<file path="src/rtl/key_event_decoder_pkg.sv">
// key_event_decoder_pkg
//   Shared definitions for the key event decoder: FSM state encodings,
//   default timing constants (milliseconds at 1 kHz), and the event bundle.
package key_event_decoder_pkg;

  // 3-bit state encodings; the numeric values are shared with other key-handling blocks.
  typedef enum logic [2:0] {
    ST_IDLE      = 3'd0,
    ST_PRESS1    = 3'd1,
    ST_WAIT2     = 3'd2,
    ST_PRESS2    = 3'd3,
    ST_LONG_HOLD = 3'd4
  } state_t;

  localparam int LONG_MS_DEF   = 1000;
  localparam int DCLICK_MS_DEF = 300;
  localparam int REPEAT_MS_DEF = 200;
  localparam int CNT_W_DEF     = 11;

  // At most one field is ever set in a given cycle.
  typedef struct packed {
    logic short_p;
    logic double_p;
    logic long_p;
    logic repeat_p;
  } evt_t;

endpackage

</file>
<file path="src/rtl/key_event_decoder_edge_det.sv">
// key_edge_det
//   Two-FF level/edge stage for a debounced key level.
//   Ports:
//     i_clk    in  clock
//     i_rst    in  synchronous reset, active-high
//     i_level  in  debounced level, 1 = pressed
//     o_rise   out level went 0 -> 1 (combinational from the two FFs)
//     o_fall   out level went 1 -> 0
//   Both stages reset to 1 (pressed). A key held through reset therefore looks
//   like an unchanged level: no rise is seen until it is released and pressed
//   again. A key that is up during reset yields a single fall, which idle
//   consumers ignore.
module key_edge_det (
  input  logic i_clk,
  input  logic i_rst,
  input  logic i_level,
  output logic o_rise,
  output logic o_fall
);

  logic r_key_q;
  logic r_key_q_d;

  always_ff @(posedge i_clk) begin
    if (i_rst) begin
      r_key_q   <= 1'b1;
      r_key_q_d <= 1'b1;
    end else begin
      r_key_q   <= i_level;
      r_key_q_d <= r_key_q;
    end
  end

  assign o_rise =  r_key_q & ~r_key_q_d;
  assign o_fall = ~r_key_q &  r_key_q_d;

endmodule

</file>
<file path="src/rtl/key_event_decoder.sv">
// key_event_decoder
//   Classifies key gestures on a 1 kHz clock (1 tick = 1 ms) into short press,
//   double click, long press and auto-repeat, and emits one-cycle pulses.
//   Ports:
//     clk_1KHz      in   system clock, rising edge
//     rst           in   synchronous reset, active-high
//     key_level     in   debounced key level, 1 = pressed
//     short_pulse   out  single short press confirmed
//     double_pulse  out  double click confirmed
//     long_pulse    out  long press threshold reached
//     repeat_pulse  out  periodic repeat while long-held
//     busy          out  FSM not in IDLE
//   All outputs are registered alongside the state, so a pulse is high in the
//   first cycle of the state the deciding transition lands in.
module key_event_decoder
  import key_event_decoder_pkg::*;
#(
  parameter int LONG_MS   = LONG_MS_DEF,
  parameter int DCLICK_MS = DCLICK_MS_DEF,
  parameter int REPEAT_MS = REPEAT_MS_DEF,
  parameter int CNT_W     = CNT_W_DEF
) (
  input  logic clk_1KHz,
  input  logic rst,
  input  logic key_level,
  output logic short_pulse,
  output logic double_pulse,
  output logic long_pulse,
  output logic repeat_pulse,
  output logic busy
);

  localparam logic [CNT_W-1:0] LONG_LAST   = CNT_W'(LONG_MS - 1);
  localparam logic [CNT_W-1:0] DCLICK_LAST = CNT_W'(DCLICK_MS - 1);
  localparam logic [CNT_W-1:0] REPEAT_LAST = CNT_W'(REPEAT_MS - 1);

  logic             w_rise;
  logic             w_fall;
  state_t           r_state;
  state_t           w_state_nxt;
  logic [CNT_W-1:0] r_cnt;
  logic [CNT_W-1:0] w_cnt_nxt;
  logic             w_cnt_clr;
  evt_t             r_evt;
  evt_t             w_evt_nxt;
  logic             r_busy;

  key_edge_det u_edge (
    .i_clk   (clk_1KHz),
    .i_rst   (rst),
    .i_level (key_level),
    .o_rise  (w_rise),
    .o_fall  (w_fall)
  );

  // Next state / event. Edge checks precede timeouts so a release (or a second
  // press) landing on the timeout cycle wins.
  always_comb begin
    w_state_nxt = r_state;
    w_evt_nxt   = '0;
    w_cnt_clr   = 1'b0;
    case (r_state)
      ST_IDLE: begin
        if (w_rise) w_state_nxt = ST_PRESS1;
      end
      ST_PRESS1: begin
        if (w_fall) begin
          w_state_nxt = ST_WAIT2;
        end else if (r_cnt == LONG_LAST) begin
          w_state_nxt      = ST_LONG_HOLD;
          w_evt_nxt.long_p = 1'b1;
        end
      end
      ST_WAIT2: begin
        if (w_rise) begin
          w_state_nxt = ST_PRESS2;
        end else if (r_cnt == DCLICK_LAST) begin
          w_state_nxt       = ST_IDLE;
          w_evt_nxt.short_p = 1'b1;
        end
      end
      ST_PRESS2: begin
        // Second press is not timed: no long press from here.
        if (w_fall) begin
          w_state_nxt        = ST_IDLE;
          w_evt_nxt.double_p = 1'b1;
        end
      end
      ST_LONG_HOLD: begin
        if (w_fall) begin
          w_state_nxt = ST_IDLE;
        end else if (r_cnt == REPEAT_LAST) begin
          w_evt_nxt.repeat_p = 1'b1;
          w_cnt_clr          = 1'b1;
        end
      end
      default: w_state_nxt = ST_IDLE;
    endcase
  end

  // Shared timer: cleared on any state change or repeat restart, counts only in
  // timed states. Each compare value ends the count, so it never wraps.
  always_comb begin
    w_cnt_nxt = r_cnt;
    if (w_state_nxt != r_state || w_cnt_clr)
      w_cnt_nxt = '0;
    else if (r_state == ST_PRESS1 || r_state == ST_WAIT2 || r_state == ST_LONG_HOLD)
      w_cnt_nxt = r_cnt + 1'b1;
  end

  always_ff @(posedge clk_1KHz) begin
    if (rst) begin
      r_state <= ST_IDLE;
      r_cnt   <= '0;
      r_evt   <= '0;
      r_busy  <= 1'b0;
    end else begin
      r_state <= w_state_nxt;
      r_cnt   <= w_cnt_nxt;
      r_evt   <= w_evt_nxt;
      r_busy  <= (w_state_nxt != ST_IDLE);
    end
  end

  assign short_pulse  = r_evt.short_p;
  assign double_pulse = r_evt.double_p;
  assign long_pulse   = r_evt.long_p;
  assign repeat_pulse = r_evt.repeat_p;
  assign busy         = r_busy;

endmodule

</file>
<file path="config.mk">
export PLATFORM = asap7
export DESIGN_NAME = key_event_decoder
export DESIGN_NICKNAME = d
export VERILOG_FILES = /design/src/rtl/key_event_decoder_pkg.sv /design/src/rtl/key_event_decoder_edge_det.sv /design/src/rtl/key_event_decoder.sv
export SDC_FILE = /design/constraint.sdc
export NUM_CORES = 1
export LEC_CHECK = 0
export ABC_CLOCK_PERIOD_IN_PS = 250
export BUFFER_PORTS_ARGS = -buffer_cell BUFx2_ASAP7_75t_R
export CAP_MARGIN = 20
export CORE_MARGIN = 1.2
export CORE_UTILIZATION = 55
export CORNER = BC
export CTS_BUF_LIST = BUFx16f_ASAP7_75t_R
export CTS_CLUSTER_DIAMETER = 50
export DETAILED_ROUTE_END_ITERATION = 8
export GPL_ROUTABILITY_DRIVEN = 0
export PLACE_DENSITY = 0.81
export SLEW_MARGIN = 10
export SYNTH_ARGS = -nofsm -noshare
export SYNTH_HDL_FRONTEND = slang
export SYNTH_SLANG_ARGS = --single-unit
export TNS_END_PERCENT = 20
</file>
<file path="constraint.sdc">
# times in ps, capacitances in fF
create_clock -name clk_1KHz -period 250 [get_ports clk_1KHz]
set_input_delay 50 -clock clk_1KHz [delete_from_list [all_inputs] [get_ports clk_1KHz]]
set_output_delay 50 -clock clk_1KHz [all_outputs]
set_load 0.5 [all_outputs]
</file>
<file path="asap7_excerpts/config.mk">
# Some lines of asap7/config.mk
# The design's config.mk overrides what is set with ?=.
export DONT_USE_CELLS          = *x1p*_ASAP7* *xp*_ASAP7*
export DONT_USE_CELLS          += SDF* ICG*
export IO_PLACER_H             ?= M4
export IO_PLACER_V             ?= M5
export MIN_ROUTING_LAYER       ?= M2
export MIN_CLK_ROUTING_LAYER   ?= M4
export MAX_ROUTING_LAYER       ?= M7
</file>
<file path="asap7_excerpts/tech.lef">
# Some lines of asap7/lef/asap7_tech_1x_201209.lef
LAYER M1
  TYPE ROUTING ;
  DIRECTION VERTICAL ;
  PITCH 0.036 ;
  WIDTH 0.018 ;
END M1
LAYER M2
  TYPE ROUTING ;
  DIRECTION HORIZONTAL ;
  WIDTH 0.018 ;
  PITCH 0.045 0.036 ;
END M2
LAYER M3
  TYPE ROUTING ;
  DIRECTION VERTICAL ;
  PITCH 0.036 ;
  WIDTH 0.018 ;
END M3
LAYER M4
  TYPE ROUTING ;
  DIRECTION HORIZONTAL ;
  PITCH 0.048 ;
  WIDTH 0.024 ;
END M4
LAYER M5
  TYPE ROUTING ;
  DIRECTION VERTICAL ;
  PITCH 0.048 ;
  WIDTH 0.024 ;
END M5
LAYER M6
  TYPE ROUTING ;
  DIRECTION HORIZONTAL ;
  PITCH 0.064 ;
  WIDTH 0.032 ;
END M6
LAYER M7
  TYPE ROUTING ;
  DIRECTION VERTICAL ;
  PITCH 0.064 ;
  WIDTH 0.032 ;
  TYPE ROUTING ;
  DIRECTION VERTICAL ;
END M7
# Some lines of asap7/lef/asap7sc7p5t_28_R_1x_220121a.lef
SITE asap7sc7p5t
  CLASS CORE ;
  SIZE 0.054 BY 0.270 ;
END asap7sc7p5t
</file>
<file path="asap7_excerpts/setRC.tcl">
# Some lines of asap7/setRC.tcl
# kohm/um and fF/um, for estimates until the routed wires are extracted.
set_layer_rc -layer M2 -resistance 4.62311E-02 -capacitance 1.84542E-01
set_layer_rc -layer M3 -resistance 3.63251E-02 -capacitance 1.53955E-01
set_layer_rc -layer M4 -resistance 2.03083E-02 -capacitance 1.89434E-01
set_layer_rc -layer M5 -resistance 1.93005E-02 -capacitance 1.71593E-01
set_layer_rc -layer M6 -resistance 1.18619E-02 -capacitance 1.76146E-01
set_layer_rc -layer M7 -resistance 1.25311E-02 -capacitance 1.47030E-01
set_wire_rc -signal -resistance 3.23151E-02 -capacitance 1.73323E-01
set_wire_rc -clock -resistance 5.13971E-02 -capacitance 1.44549E-01
</file>
<file path="asap7_excerpts/cells.lib">
/* Excerpt of the cell library that the flow read, with its values unchanged. Cells: for some kinds
   of gate, the type with the most total area after synthesis (run 1). Some cells of the worst setup
   path after synthesis (run 1) are included. Delay tables are given for some arcs of that path.
   Units and nominal conditions, the same in each file, are given once. Everything else is left out.
   */
/* asap7/lib/NLDM/asap7sc7p5t_OA_RVT_FF_nldm_211120.lib.gz */
library (asap7sc7p5t_OA_RVT_FF_nldm_211120) {
  delay_model : table_lookup;
  capacitive_load_unit (1,ff);
  leakage_power_unit : "1pW";
  time_unit : "1ps";
  voltage_unit : "1V";
  input_threshold_pct_fall : 50;
  input_threshold_pct_rise : 50;
  nom_temperature : 0;
  nom_voltage : 0.77;
  output_threshold_pct_fall : 50;
  output_threshold_pct_rise : 50;
  slew_lower_threshold_pct_fall : 10;
  slew_lower_threshold_pct_rise : 10;
  slew_upper_threshold_pct_fall : 90;
  slew_upper_threshold_pct_rise : 90;
  operating_conditions (PVT_0P77V_0C) {
    process : 1;
    temperature : 0;
    voltage : 0.77;
  }
  cell (OAI21x1_ASAP7_75t_R) {
    area : 0.11664;
    leakage_power () {
      value : 91.5746;
    }
    pin (Y) {
      direction : output;
      function : "(!A1 * !A2) + (!B)";
      max_capacitance : 46.08;
    }
    pin (A1) {
      direction : input;
      capacitance : 1.23921;
      rise_capacitance : 1.23921;
      fall_capacitance : 1.22492;
    }
    pin (A2) {
      direction : input;
      capacitance : 1.07892;
      rise_capacitance : 1.07761;
      fall_capacitance : 1.07892;
    }
    pin (B) {
      direction : input;
      capacitance : 1.37889;
      rise_capacitance : 1.37827;
      fall_capacitance : 1.37889;
    }
  }
}
/* asap7/lib/NLDM/asap7sc7p5t_SIMPLE_RVT_FF_nldm_211120.lib.gz */
library (asap7sc7p5t_SIMPLE_RVT_FF_nldm_250407) {
  lu_table_template (delay_template_7x7) {
    variable_1 : input_net_transition;
    variable_2 : total_output_net_capacitance;
  }
  cell (AND3x2_ASAP7_75t_R) {
    area : 0.10206;
    cell_leakage_power : 87.8077;
    leakage_power () {
      value : 87.8077;
    }
    pin (Y) {
      direction : output;
      function : "(A * B * C)";
      max_capacitance : 92.16;
    }
    pin (A) {
      direction : input;
      capacitance : 0.654126;
      rise_capacitance : 0.653265;
      fall_capacitance : 0.654126;
    }
    pin (B) {
      direction : input;
      capacitance : 0.612335;
      rise_capacitance : 0.612335;
      fall_capacitance : 0.60135;
    }
    pin (C) {
      direction : input;
      capacitance : 0.645518;
      rise_capacitance : 0.645518;
      fall_capacitance : 0.633676;
    }
  }
  cell (NAND2x1_ASAP7_75t_R) {
    area : 0.08748;
    cell_leakage_power : 73.0228;
    leakage_power () {
      value : 73.0228;
    }
    pin (Y) {
      direction : output;
      function : "(!A) + (!B)";
      max_capacitance : 46.08;
    }
    pin (A) {
      direction : input;
      capacitance : 1.07898;
      rise_capacitance : 1.07898;
      fall_capacitance : 1.04531;
    }
    pin (B) {
      direction : input;
      capacitance : 1.08055;
      rise_capacitance : 1.07894;
      fall_capacitance : 1.08055;
    }
  }
  cell (OR3x1_ASAP7_75t_R) {
    area : 0.08748;
    pin (Y) {
      direction : output;
      function : "(A) + (B) + (C)";
      max_capacitance : 46.08;
      timing () {
        related_pin : "B";
        timing_sense : positive_unate;
        timing_type : combinational;
        cell_fall (delay_template_7x7) {
          index_1 ("5, 10, 20, 40, 80, 160, 320");
          index_2 ("0.72, 1.44, 2.88, 5.76, 11.52, 23.04, 46.08");
          values ( \
            "19.2169, 21.7814, 26.0397, 33.4254, 47.1044, 73.8192, 127.044", \
            "20.2748, 22.8326, 27.0857, 34.4821, 48.1633, 74.8882, 128.115", \
            "22.4748, 25.0305, 29.2927, 36.6892, 50.3726, 77.0935, 130.352", \
            "25.9875, 28.6273, 33.0291, 40.5594, 54.3197, 81.0686, 134.302", \
            "31.447, 34.216, 38.7115, 46.3394, 60.2711, 87.1582, 140.417", \
            "40.3625, 43.3191, 47.9924, 55.8124, 69.782, 96.7108, 150.181", \
            "54.7927, 58.0733, 63.2417, 71.4313, 85.6963, 112.686, 165.906" \
          );
        }
      }
    }
    pin (A) {
      direction : input;
      capacitance : 0.653695;
      rise_capacitance : 0.653695;
      fall_capacitance : 0.652467;
    }
    pin (B) {
      direction : input;
      capacitance : 0.613187;
      rise_capacitance : 0.60146;
      fall_capacitance : 0.613187;
    }
    pin (C) {
      direction : input;
      capacitance : 0.646268;
      rise_capacitance : 0.633163;
      fall_capacitance : 0.646268;
    }
  }
  cell (XOR2x2_ASAP7_75t_R) {
    area : 0.16038;
    cell_leakage_power : 157.72;
    leakage_power () {
      value : 157.72;
    }
    pin (Y) {
      direction : output;
      function : "(A * !B) + (!A * B)";
      max_capacitance : 92.16;
    }
    pin (A) {
      direction : input;
      capacitance : 0.995826;
      rise_capacitance : 0.918719;
      fall_capacitance : 0.995826;
    }
    pin (B) {
      direction : input;
      capacitance : 1.08174;
      rise_capacitance : 1.08174;
      fall_capacitance : 1.0752;
    }
  }
}
/* asap7/lib/NLDM/asap7sc7p5t_SEQ_RVT_FF_nldm_220123.lib */
library (asap7sc7p5t_SEQ_RVT_FF_nldm_220123) {
  lu_table_template (delay_template_7x7) {
    variable_1 : input_net_transition;
    variable_2 : total_output_net_capacitance;
  }
  cell (DFFHQNx1_ASAP7_75t_R) {
    area : 0.2916;
    leakage_power () {
      value : 150.698;
    }
    pin (QN) {
      direction : output;
      function : "IQN";
      max_capacitance : 46.08;
      timing () {
        related_pin : "CLK";
        timing_sense : non_unate;
        timing_type : rising_edge;
        cell_rise (delay_template_7x7) {
          index_1 ("5, 10, 20, 40, 80, 160, 320");
          index_2 ("0.72, 1.44, 2.88, 5.76, 11.52, 23.04, 46.08");
          values ( \
            "33.7549, 37.0862, 42.5329, 51.6495, 67.6078, 98.0141, 158.312", \
            "35.3278, 38.6193, 44.0722, 53.2093, 69.1807, 99.5755, 159.863", \
            "37.8917, 41.225, 46.6707, 55.7888, 71.7458, 102.15, 162.447", \
            "41.5975, 44.9369, 50.3807, 59.4977, 75.4545, 105.863, 166.15", \
            "46.4214, 49.7606, 55.2055, 64.3239, 80.2705, 110.691, 170.977", \
            "52.6827, 56.0193, 61.4665, 70.5944, 86.5556, 116.977, 177.287", \
            "60.1412, 63.481, 68.9239, 78.0464, 94.0076, 124.42, 184.711" \
          );
        }
      }
    }
    pin (CLK) {
      direction : input;
      capacitance : 0.52201;
      rise_capacitance : 0.517449;
      fall_capacitance : 0.52201;
    }
    pin (D) {
      direction : input;
      capacitance : 0.62135;
      rise_capacitance : 0.62135;
      fall_capacitance : 0.619256;
    }
    ff (IQN,IQNN) {
      clocked_on : "CLK";
      next_state : "!D";
    }
  }
}
</file>
======== Use of the excerpt's cells after synthesis (run 1) ========
cells by type
  cell              number  area (sq um)
  DFFHQNx1          21      6.124
  XOR2x2            5       0.802
  NAND2x1           9       0.787
  OAI21x1           6       0.700
  AND3x2            6       0.612
  OR3x1             6       0.525
  other types (22)  79      7.334
  all cells         132     16.884

======== Slew, load and delay along the worst setup path after synthesis (run 1) ========
OpenSTA, ideal clock, no wires.
start of the path
  kind .................................... register -> register
  launch clock arrival .................... 0.0 ps
arc by arc
  cell      timing arc  edge in and out  slew at the input (ps)  output load (fF)  cell delay (ps)
  DFFHQNx1  CLK->QN     rise->rise       0.0                     0.69              32.1
  BUFx3     A->Y        rise->rise       12.4                    8.29              20.7
  INVx3     A->Y        rise->fall       19.7                    5.55              11.2
  OR3x1     B->Y        fall->fall       13.7                    2.90              28.0
  AO21x1    A1->Y       fall->fall       19.1                    0.69              18.3
  BUFx3     A->Y        fall->fall       7.3                     8.00              19.1
  OR4x1     C->Y        fall->fall       16.3                    1.08              28.4
  XOR2x2    B->Y        fall->rise       12.1                    0.65              24.6
  AND3x2    C->Y        rise->rise       6.8                     0.62              19.4
at the end point
  arrival time ............................ 201.8 ps
  required time ........................... 234.8 ps
  slack ................................... 33.0 ps

==> implementation parameters, run 1 <==
Parameter                              Value

Logic synthesis
  Synth warnings    1
  Syn Nets    135
  Post-Synthesis Cell Area    16.9 um^2
  Synth Instances    132
  Yosys cell types    28
  Synthesized flop and latch total    21
  Share of synthesized area occupied by flip-flops and latches    0.363
  Post-synth top flop    DFFHQNx1_ASAP7_75t_R
  Mean post-synth cell area    0.128 um^2
  Fraction of synthesis flops using an asynchronous set or reset pin    0

Detailed routing
  Total via count in the routed design    1,201
  Final routed wire length divided by cell count    1.56 um
  Pre-antenna DRT Iters    4
  Drt via density    6.67
  Iteration-0 DRC count of the detailed router    36
  Sum of routed wire length over all layers    281 um
  DRC    0
  Antenna viol nets, final    0

Worst setup path
  Critical Path Start    r_cnt[1]
  End of the worst register-to-register path    r_cnt[4]
  Arrival time at the worst endpoint    243 ps
  Critical R2R Launch    r_cnt[1]
  Cell Chain, Critical Path    OR3x1, OR5x1, AND4x1, OA21x2, OA211x2, AND2x4
  Max stage delay cell, worst path    DFFHQNx1_ASAP7_75t_R
  Critical Path Sink Type    flop
  Worst r2r path cells    6
  CP top delay family    simple AND/OR/NAND/NOR gates
  Critical path peak fanout    11
  Required time of the critical path    275 ps
  Worst Setup Start Kind    flop
  Flop2flop setup slack    32 ps
  Setup Crit Path Kind    reg -> reg
  Buf/Inv on CP    0
  Largest incremental delay on the critical path    48 ps

CTS
  Root buffer cell    BUFx16f_ASAP7_75t_R
  Clock Latency Late Sink    29 ps
  Number of gates resized after cts    0
  Number of clock sinks    21
  Clock tree from TritonCTS    built
  Setup Fix Bufs, Post-CTS    0
  Clock input transition at the sequential cells of the worst setup and hold paths    8 ps
  Max H-tree Level    1
  Maximum count of clock buffers along a single path    2
  CTS Buf Count    3
  CTS Hold Bufs    0

Pwr
  Proportion of power drawn by flip-flops and latches    0.426
  Fraction of power consumed by combinational cells    0.066
  Internal power    0.000250 W
  Clock share of power    0.508
  Switching share of total power    0.200
  Cell Pwr Density    16,100 mW/mm^2
  Worst ir drop on vdd    10,400 uV
  Leak    13.0 nW
  Reported net switching power    0.0000623 W

Timing
  Final Cycle Share    0.872
  Setup-violating endpoint count in the final report    0
  Measured slew at the worst slew-check pin    49.9 ps
  Clock Skews    2.17 ps
  Min setup slack post-route    32.0 ps
  Final TNS setup    0 ps
  Rel. slew slack    0.844
  Number of failing hold endpoints at the final stage    0
  Highest Clock Rate    4590 MHz
  Setup repair after global routing missed its margin    false
  Worst hold slack    35.7 ps
  Final Slew Violations    0
  Min Tclk post-route    218 ps

Global routing
  Global router's overall resource usage    0.0612
  Total global routing overflow    0
  Number of global-route vias before repair    1,091
  First-pass GRT wire length    482 um
  Maximum number of pins on one net before global-route repair    12

Layout
  Final cell count without fillers    180
  Number of nets in the final layout    146
  Number of fill cells    138
  Growth of design area from synthesis to finish    14.7%
  Commonest cells after routing, fill and taps aside    DFFHQNx1_ASAP7_75t_R, INVx1_ASAP7_75t_R, NAND2x1_ASAP7_75t_R
  Number of diodes    0
  Fraction of final layout cells sized beyond drive strength 1    0.366
  Most common cell after layout, fill and taps aside    DFFHQNx1_ASAP7_75t_R

Outcome
  Result of the run    finished, final reports clean

Placement
  Cell count after placement    176
  Count of port buffers added during placement    7
  Setup slack at placement    31.5 ps
  DP Wirelength    210 um

Worst hold path
  Worst hold path cell count    2
  Classification of the worst-slack hold path    in -> reg
  WHS Endpoint    u_edge.r_key_q
  Worst Min Path Start    key_level

Job
  Total of max-cap violations    0

Floorplanning
  Vertical die dimension    7.94 um
  IO Pins    8
  Floorplan row count    19
  Horizontal die dimension    7.94 um
  Core region area    28.0 um^2
  Die Area    63.0 um^2
  Effective utilization at floorplan    0.603
==> sequential cells by signal, summed over array words and instances, names as in the netlist <==
name and flops:
r_cnt 11, long_pulse 1, short_pulse 1, busy 1
r_state 3, repeat_pulse 1, u_edge.r_key_q_d 1, u_edge.r_key_q 1
double_pulse 1
==> per-stage QoR <==
stage                     power [W]  utilization  instance area [um^2]
after floorplan            0.000155            -                  16.9
after global placement     0.000156        0.656                  18.4
after detailed placement   0.000156        0.656                  18.4
after CTS                  0.000313        0.692                  19.4
after global routing       0.000318        0.692                  19.4
final                      0.000312        0.692                  19.4
==> power groups by stage <==
stage	logic, W	registers (W)	clock network, W
after global placement	0.0000203	0.000136	0
after global routing	0.0000217	0.000133	0.000164
after detailed placement	0.0000206	0.000136	0
after floorplan	0.0000200	0.000135	0
after CTS	0.0000206	0.000133	0.000159
final	0.0000207	0.000133	0.000159
==> layout make-up <==
| class | instances | area [um^2] | share of cell area |
|---|---|---|---|
| Multi-Input combinational cell | 90 | 9.40 | 0.486 |
| Sequential cell | 21 | 6.12 | 0.316 |
| Timing Repair Buffer | 14 | 1.12 | 0.0580 |
| Tap cell | 38 | 1.11 | 0.0572 |
| Clock buffer | 3 | 0.962 | 0.0497 |
| Inverter | 13 | 0.598 | 0.0309 |
| Clock inverter | 1 | 0.0437 | 0.00226 |
==> cell families after synthesis <==
kind of cell	Yosys count	share of synthesized area
AOI/OAI and AO/OA	21	0.128
xor gates and xnor gates	7	0.0665
adders and majority gates	1	0.00777
buffers and inverters	21	0.0803
DFF	21	0.363
and+or+nand+nor	61	0.355
==> cells in the mapped netlist, types with 5 or more instances <==
cell                   n  area share
DFFHQNx1_ASAP7_75t_R  21        0.36
INVx1_ASAP7_75t_R     12       0.031
NAND2x1_ASAP7_75t_R    9       0.047
AO21x1_ASAP7_75t_R     7       0.036
AND3x2_ASAP7_75t_R     6       0.036
NOR2x1_ASAP7_75t_R     6       0.031
OA21x2_ASAP7_75t_R     6       0.036
OAI21x1_ASAP7_75t_R    6       0.041
OR3x1_ASAP7_75t_R      6       0.031
OR4x1_ASAP7_75t_R      6       0.036
OR2x2_ASAP7_75t_R      5       0.026
XOR2x2_ASAP7_75t_R     5       0.047
==> layer usage <==
layer / vias to the layer above / track usage / wire length (um)
M4: 8 / 0.0205 / 29
M5: 0 / 0.0217 / 7
M1: 480 / - / -
M3: 84 / 0.120 / 133
M7: - / 0 / 0
M2: 629 / 0.135 / 110
M6: 0 / 0 / 0
==> worst max-delay path by stage <==
stage | to | slack [ps] | cells after the start
global route | r_cnt[10] | 27 | 6
global placement | r_cnt[10] | 36 | 6
CTS | r_cnt[4] | 35 | 6
floorplan | r_cnt[10] | 33 | 8
finish | r_cnt[4] | 32 | 6
detailed placement | r_cnt[10] | 31 | 6
Note: power is estimated with default switching activity, not from simulation.
==> inputs of run 2 (changes only) <==
Settings changed: ABC_CLOCK_PERIOD_IN_PS 250 to 260.
Clock period 250 ps to 260 ps, I/O delays scaled along.
==> implementation parameters, run 2 (same netlist as run 1, synthesis figures left out) <==
Parameter                              Value

Outcome
  Result of the run    finished, final reports clean

Detailed routing
  Sum of routed wire length over all layers    274 um (-2.5%)
  Iteration-0 DRC count of the detailed router    53 (+47%)
  Antenna viol nets, final    0 (unchanged)
  Final routed wire length divided by cell count    1.54 um (-1.4%)
  Total via count in the routed design    1,162 (-3.2%)
  DRC    0 (unchanged)
  Pre-antenna DRT Iters    2 (-2)
  Drt via density    6.53 (-2.2%)

Placement
  Count of port buffers added during placement    7 (unchanged)
  Placed inst area    18.2 um^2 (-0.95%)
  DP Wirelength    203 um (-3.1%)
  Setup slack at placement    47.0 ps (+15.5 ps)

Worst hold path
  Classification of the worst-slack hold path    in -> reg

CTS
  Setup Fix Bufs, Post-CTS    0 (unchanged)
  Clock tree from TritonCTS    built
  Clock Latency Late Sink    29 ps (about the same)
  CTS Hold Bufs    0 (unchanged)
  Number of gates resized after cts    0 (unchanged)
  Maximum count of clock buffers along a single path    2 (unchanged)
  CTS Buf Count    3 (unchanged)
  Number of clock sinks    21 (unchanged)
  Root buffer cell    BUFx16f_ASAP7_75t_R
  Clock input transition at the sequential cells of the worst setup and hold paths    10 ps (about the same)
  Max H-tree Level    1 (unchanged)

Pwr
  Power consumption    0.000301 W (-3.8%)
  Cell Pwr Density    15,700 mW/mm^2 (-2.9%)
  Worst ir drop on vdd    9130 uV (-12%)
  Leak    12.7 nW (-2.4%)

Timing
  Min Tclk post-route    215 ps (-2.84 ps)
  Final TNS setup    0 ps (unchanged)
  Highest Clock Rate    4650 MHz (+1.3%)
  Setup-violating endpoint count in the final report    0 (unchanged)
  Clock Skews    2.28 ps (+0.109 ps)
  Rel. slew slack    0.784 (-0.0597)
  Min setup slack post-route    44.8 ps (+12.8 ps)
  Final Slew Violations    0 (unchanged)
  Number of failing hold endpoints at the final stage    0 (unchanged)
  Worst hold slack    36.8 ps (+1.15 ps)
  Measured slew at the worst slew-check pin    69.0 ps (+19.1 ps)
  Final Cycle Share    0.828 (-0.0445)
  Setup repair after global routing missed its margin    false

Floorplanning
  Die Area    63.0 um^2 (unchanged)
  Floorplan row count    19 (unchanged)
  Effective utilization at floorplan    0.603 (unchanged)
  Core region area    28.0 um^2 (unchanged)
  IO Pins    8 (unchanged)
  Vertical die dimension    7.94 um (unchanged)
  Horizontal die dimension    7.94 um (unchanged)

Worst setup path
  Critical path peak fanout    11 (unchanged)
  Setup Crit Path Kind    reg -> reg
  Critical Path Sink Type    flop
  Required time of the critical path    284 ps (+10 ps)
  Arrival time at the worst endpoint    239 ps (-3 ps)
  Flop2flop setup slack    45 ps (+13 ps)
  Worst Setup Start Kind    flop

Layout
  Number of diodes    0 (unchanged)
  Growth of design area from synthesis to finish    13.6%
  Flip-flop count of the largest register after layout    11 (unchanged)
  Largest registers in the final layout    r_cnt x11, r_state x3
  Register containing the most flip-flops in the final layout    r_cnt
  Most common cell after layout, fill and taps aside    DFFHQNx1_ASAP7_75t_R
  Number of nets in the final layout    144 (-1.4%)
  Final design area excluding fillers    19.2 um^2 (-0.90%)
  Commonest cells after routing, fill and taps aside    DFFHQNx1_ASAP7_75t_R, INVx1_ASAP7_75t_R, NAND2x1_ASAP7_75t_R
  Fraction of final layout cells sized beyond drive strength 1    0.357 (-0.00905)

Global routing
  First-pass GRT wire length    457 um (-5.2%)
  Global router's overall resource usage    0.0575 (-0.00371)
  Total global routing overflow    0 (unchanged)
  Number of global-route vias before repair    1,050 (-3.8%)
  Maximum number of pins on one net before global-route repair    12 (unchanged)

Job
  Total of max-cap violations    0 (unchanged)
==> run 2: changes by cell type in the layout (fill, tap and decap cells not counted), sizes merged <==
cell	delta
BUF	-2
==> run 2: worst paths after layout <==
kind	endpoint	start	cells after the start
setup reg to reg	r_cnt[4]	r_cnt[9]	6
setup / recovery	r_cnt[4]	r_cnt[9]	6
hold / removal	u_edge.r_key_q	key_level	2
hold reg to reg	u_edge.r_key_q_d	u_edge.r_key_q	1
==> run 2: layer usage <==
metal / vias to the layer above / wire length (um) / share of wire / track usage
M1: 476 / - / - / -
M2: 617 / 110 / 0.40 / 0.132
M3: 61 / 135 / 0.49 / 0.112
M4: 8 / 22 / 0.080 / 0.0164
M5: 0 / 5 / 0.018 / 0.0182
M6: 0 / 0 / 0 / 0
M7: - / 0 / 0 / 0
==> run 2: worst max-delay path, cell delays in order (launching register included) <==
cell                  delay (ps)
DFFHQNx1_ASAP7_75t_R          48
OR3x1_ASAP7_75t_R             29
OR5x1_ASAP7_75t_R             37
AND4x1_ASAP7_75t_R            19
OA21x2_ASAP7_75t_R            28
OA211x2_ASAP7_75t_R           34
AND2x4_ASAP7_75t_R            13
==> run 2: where the power goes <==
part | switching (W) | total (W) | leakage (nW) | internal, W
clock network | 0.0000471 | 0.000153 | 0.995 | 0.000106
logic | 0.0000109 | 0.0000198 | 8.25 | 0.00000882
registers | 0.00000252 | 0.000127 | 3.40 | 0.000125
==> run 2: area by class of cell <==
| class | instances | area [um^2] |
|---|---|---|
| Clock inverter | 1 | 0.0437 |
| Clock buffer | 3 | 0.962 |
| Sequential cell | 21 | 6.12 |
| Tap cell | 38 | 1.11 |
| Multi-Input combinational cell | 90 | 9.40 |
| Inverter | 13 | 0.598 |
| Timing Repair Buffer | 12 | 0.948 |
| Fill cell | 129 | 8.79 |
==> run 2: stage by stage <==
stage | std cells | utilization
global placement | 174 | 0.650
detailed placement | 174 | 0.650
floorplan | 132 | -
global route | 178 | 0.686
CTS | 178 | 0.686
finish | 178 | 0.686
==> inputs of run 3 (changes only) <==
Settings changed: ABC_CLOCK_PERIOD_IN_PS 260 to 180, CORE_UTILIZATION 55 to 53, PLACE_DENSITY 0.81 to 0.82.
Clock period 260 ps to 180 ps, I/O delays scaled along.
==> implementation parameters, run 3 (same netlist as run 1, synthesis figures left out) <==
Parameter                              Value

Outcome
  Result of the run    finished, violations left
  Failing checks    negative setup slack

Worst hold path
  Worst Min Path Start    key_level
  Classification of the worst-slack hold path    in -> reg
  Worst hold path cell count    2 (unchanged)
  WHS Endpoint    u_edge.r_key_q

Detailed routing
  Length of routed M4 wiring    33 um (+50%)
  Final routed wire length divided by cell count    1.69 um (+10%)
  Sum of routed wire length over all layers    381 um (+39%)
  Length of routed M3 wiring    199 um (+47%)
  Drt via density    6.41 (-1.8%)
  Antenna viol nets, final    0 (unchanged)
  Pre-antenna DRT Iters    2 (unchanged)
  Total via count in the routed design    1,443 (+24%)
  Iteration-0 DRC count of the detailed router    26 (-51%)
  M2 wire length    141 um (+28%)
  DRC    0 (unchanged)

Pwr
  Leak    19.4 nW (+54%)
  Worst ir drop on vdd    14,600 uV (+60%)
  Clock share of power    0.492 (-0.018)
  Internal power    0.000358 W (+49%)
  Power consumption    0.000449 W (+49%)
  Reported net switching power    0.0000908 W (+50%)
  Fraction of power consumed by combinational cells    0.101 (+0.035)
  Cell Pwr Density    19,000 mW/mm^2 (+22%)
  Proportion of power drawn by flip-flops and latches    0.407 (-0.017)
  Switching share of total power    0.202 (+0.000472)

Floorplanning
  IO Pins    8 (unchanged)
  Horizontal die dimension    8.04 um (+1.3%)
  Floorplan row count    20 (+1)
  Core region area    30.0 um^2 (+7.3%)
  Effective utilization at floorplan    0.562 (-0.0413)
  Vertical die dimension    8.04 um (+1.3%)
  Die Area    64.7 um^2 (+2.6%)

Worst setup path
  Setup Crit Path Kind    reg -> reg
  Critical R2R Launch    r_state[2]
  Critical path peak fanout    5 (-6)
  Worst Setup Start Kind    flop
  Flop2flop setup slack    -16 ps (-61 ps)
  Worst r2r path cells    7 (+1)
  Critical Path Sink Type    flop
  Required time of the critical path    199 ps (-85 ps)
  End of the worst register-to-register path    r_cnt[10]
  Arrival time at the worst endpoint    215 ps (-24 ps)

CTS
  Clock Latency Late Sink    29 ps (about the same)
  Maximum count of clock buffers along a single path    2 (unchanged)
  Max H-tree Level    1 (unchanged)
  Clock tree from TritonCTS    built
  CTS Buf Count    3 (unchanged)
  Clock input transition at the sequential cells of the worst setup and hold paths    8 ps (about the same)
  Number of clock sinks    21 (unchanged)
  Root buffer cell    BUFx16f_ASAP7_75t_R

Global routing
  Global router's overall resource usage    0.0746 (+0.0171)
  First-pass GRT wire length    623 um (+36%)
  Number of global-route vias before repair    1,331 (+27%)
  Maximum number of pins on one net before global-route repair    12 (unchanged)
  Total global routing overflow    0 (unchanged)

Timing
  Number of failing hold endpoints at the final stage    0 (unchanged)
  Measured slew at the worst slew-check pin    49.1 ps (-19.9 ps)
  Min setup slack post-route    -16.3 ps (-61.1 ps)
  Min Tclk post-route    196 ps (-18.9 ps)
  Rel. slew slack    0.847 (+0.0621)
  Final Cycle Share    1.09 (+0.263)
  Clock Skews    1.74 ps (-0.542 ps)
  Setup repair after global routing missed its margin    true
  Setup-violating endpoint count in the final report    12 (+12)
  Final Slew Violations    0 (unchanged)
  Highest Clock Rate    5100 MHz (+9.6%)

Layout
  Commonest cells after routing, fill and taps aside    BUFx3_ASAP7_75t_R, DFFHQNx1_ASAP7_75t_R, INVx1_ASAP7_75t_R
  Most common cell after layout, fill and taps aside    BUFx3_ASAP7_75t_R
  Flip-flop count of the largest register after layout    11 (unchanged)
  Number of nets in the final layout    189 (+31%)
  Growth of design area from synthesis to finish    39.7%
  Largest registers in the final layout    r_cnt x11, r_state x3
  Final design area excluding fillers    23.6 um^2 (+23%)
  Register containing the most flip-flops in the final layout    r_cnt
  Number of diodes    0 (unchanged)
  Fraction of final layout cells sized beyond drive strength 1    0.524 (+0.167)

Job
  Total of max-cap violations    0 (unchanged)

Placement
  DP Wirelength    266 um (+31%)
  Placed inst area    21.5 um^2 (+18%)
  Count of port buffers added during placement    7 (unchanged)
run 3: metrics by stage:
| step | instances | util | setup TNS (ps) | setup WS (ps) | hold WS [ps] |
|---|---|---|---|---|---|
| floorplan | 132 | - | -228 | -25.5 | 32.3 |
| global placement | 212 | 0.717 | -199 | -21.6 | 50.3 |
| detailed placement | 212 | 0.717 | -238 | -25.1 | 50.6 |
| CTS | 220 | 0.769 | -113 | -15.4 | 21.3 |
| global route | 225 | 0.785 | -182 | -18.2 | 20.6 |
| finish | 225 | 0.785 | -148 | -16.3 | 21.6 |
run 3: worst max-delay path: stages (launching register included):
cell	delay, ps
DFFHQNx1_ASAP7_75t_R	41
BUFx3_ASAP7_75t_R	17
XOR2x2_ASAP7_75t_R	24
NAND2x1_ASAP7_75t_R	8
AO21x2_ASAP7_75t_R	24
OR4x1_ASAP7_75t_R	27
XOR2x2_ASAP7_75t_R	25
AND3x2_ASAP7_75t_R	20
run 3: worst max path at each step:
stage           endpoint  startpoint  cells past startpoint
2_1_floorplan   r_cnt[7]  r_state[2]                      8
3_3_place_gp    r_cnt[6]  r_state[0]                      6
3_5_place_dp    r_cnt[6]  r_state[0]                      6
4_1_cts        r_cnt[10]  r_state[2]                      7
5_1_grt        r_cnt[10]  r_state[2]                      7
6_report       r_cnt[10]  r_state[2]                      7
run 3: layer usage:
layer / global-route usage / vias up / part of all wire
M7: 0 / - / 0
M6: 0 / 0 / 0
M5: 0.0203 / 0 / 0.018
M4: 0.0180 / 8 / 0.087
M3: 0.163 / 90 / 0.52
M2: 0.158 / 777 / 0.37
M1: - / 568 / -
run 3: cell type report:
cell class	count	area, um^2
Clock buffer	3	0.962
Clock inverter	1	0.0437
Fill cell	130	6.44
Inverter	13	0.627
Multi-Input combinational cell	91	9.58
Sequential cell	21	6.12
Tap cell	40	1.17
Timing Repair Buffer	56	5.09
run 3: what timing repair did:
item                                    CTS  global route
setup buffers                             3             5
gates resized for setup                   4             1
cloned                                    1             0
hold buffers                              0             0
endpoints found under the setup margin   12            12
pin swaps                                16             9
run 3: power groups by stage:
stage	logic (W)	registers [W]	clock network [W]
global placement	0.0000410	0.000187	0
floorplan	0.0000278	0.000187	0
detailed placement	0.0000416	0.000187	0
global route	0.0000468	0.000183	0.000228
finish	0.0000453	0.000183	0.000221
CTS	0.0000440	0.000183	0.000222
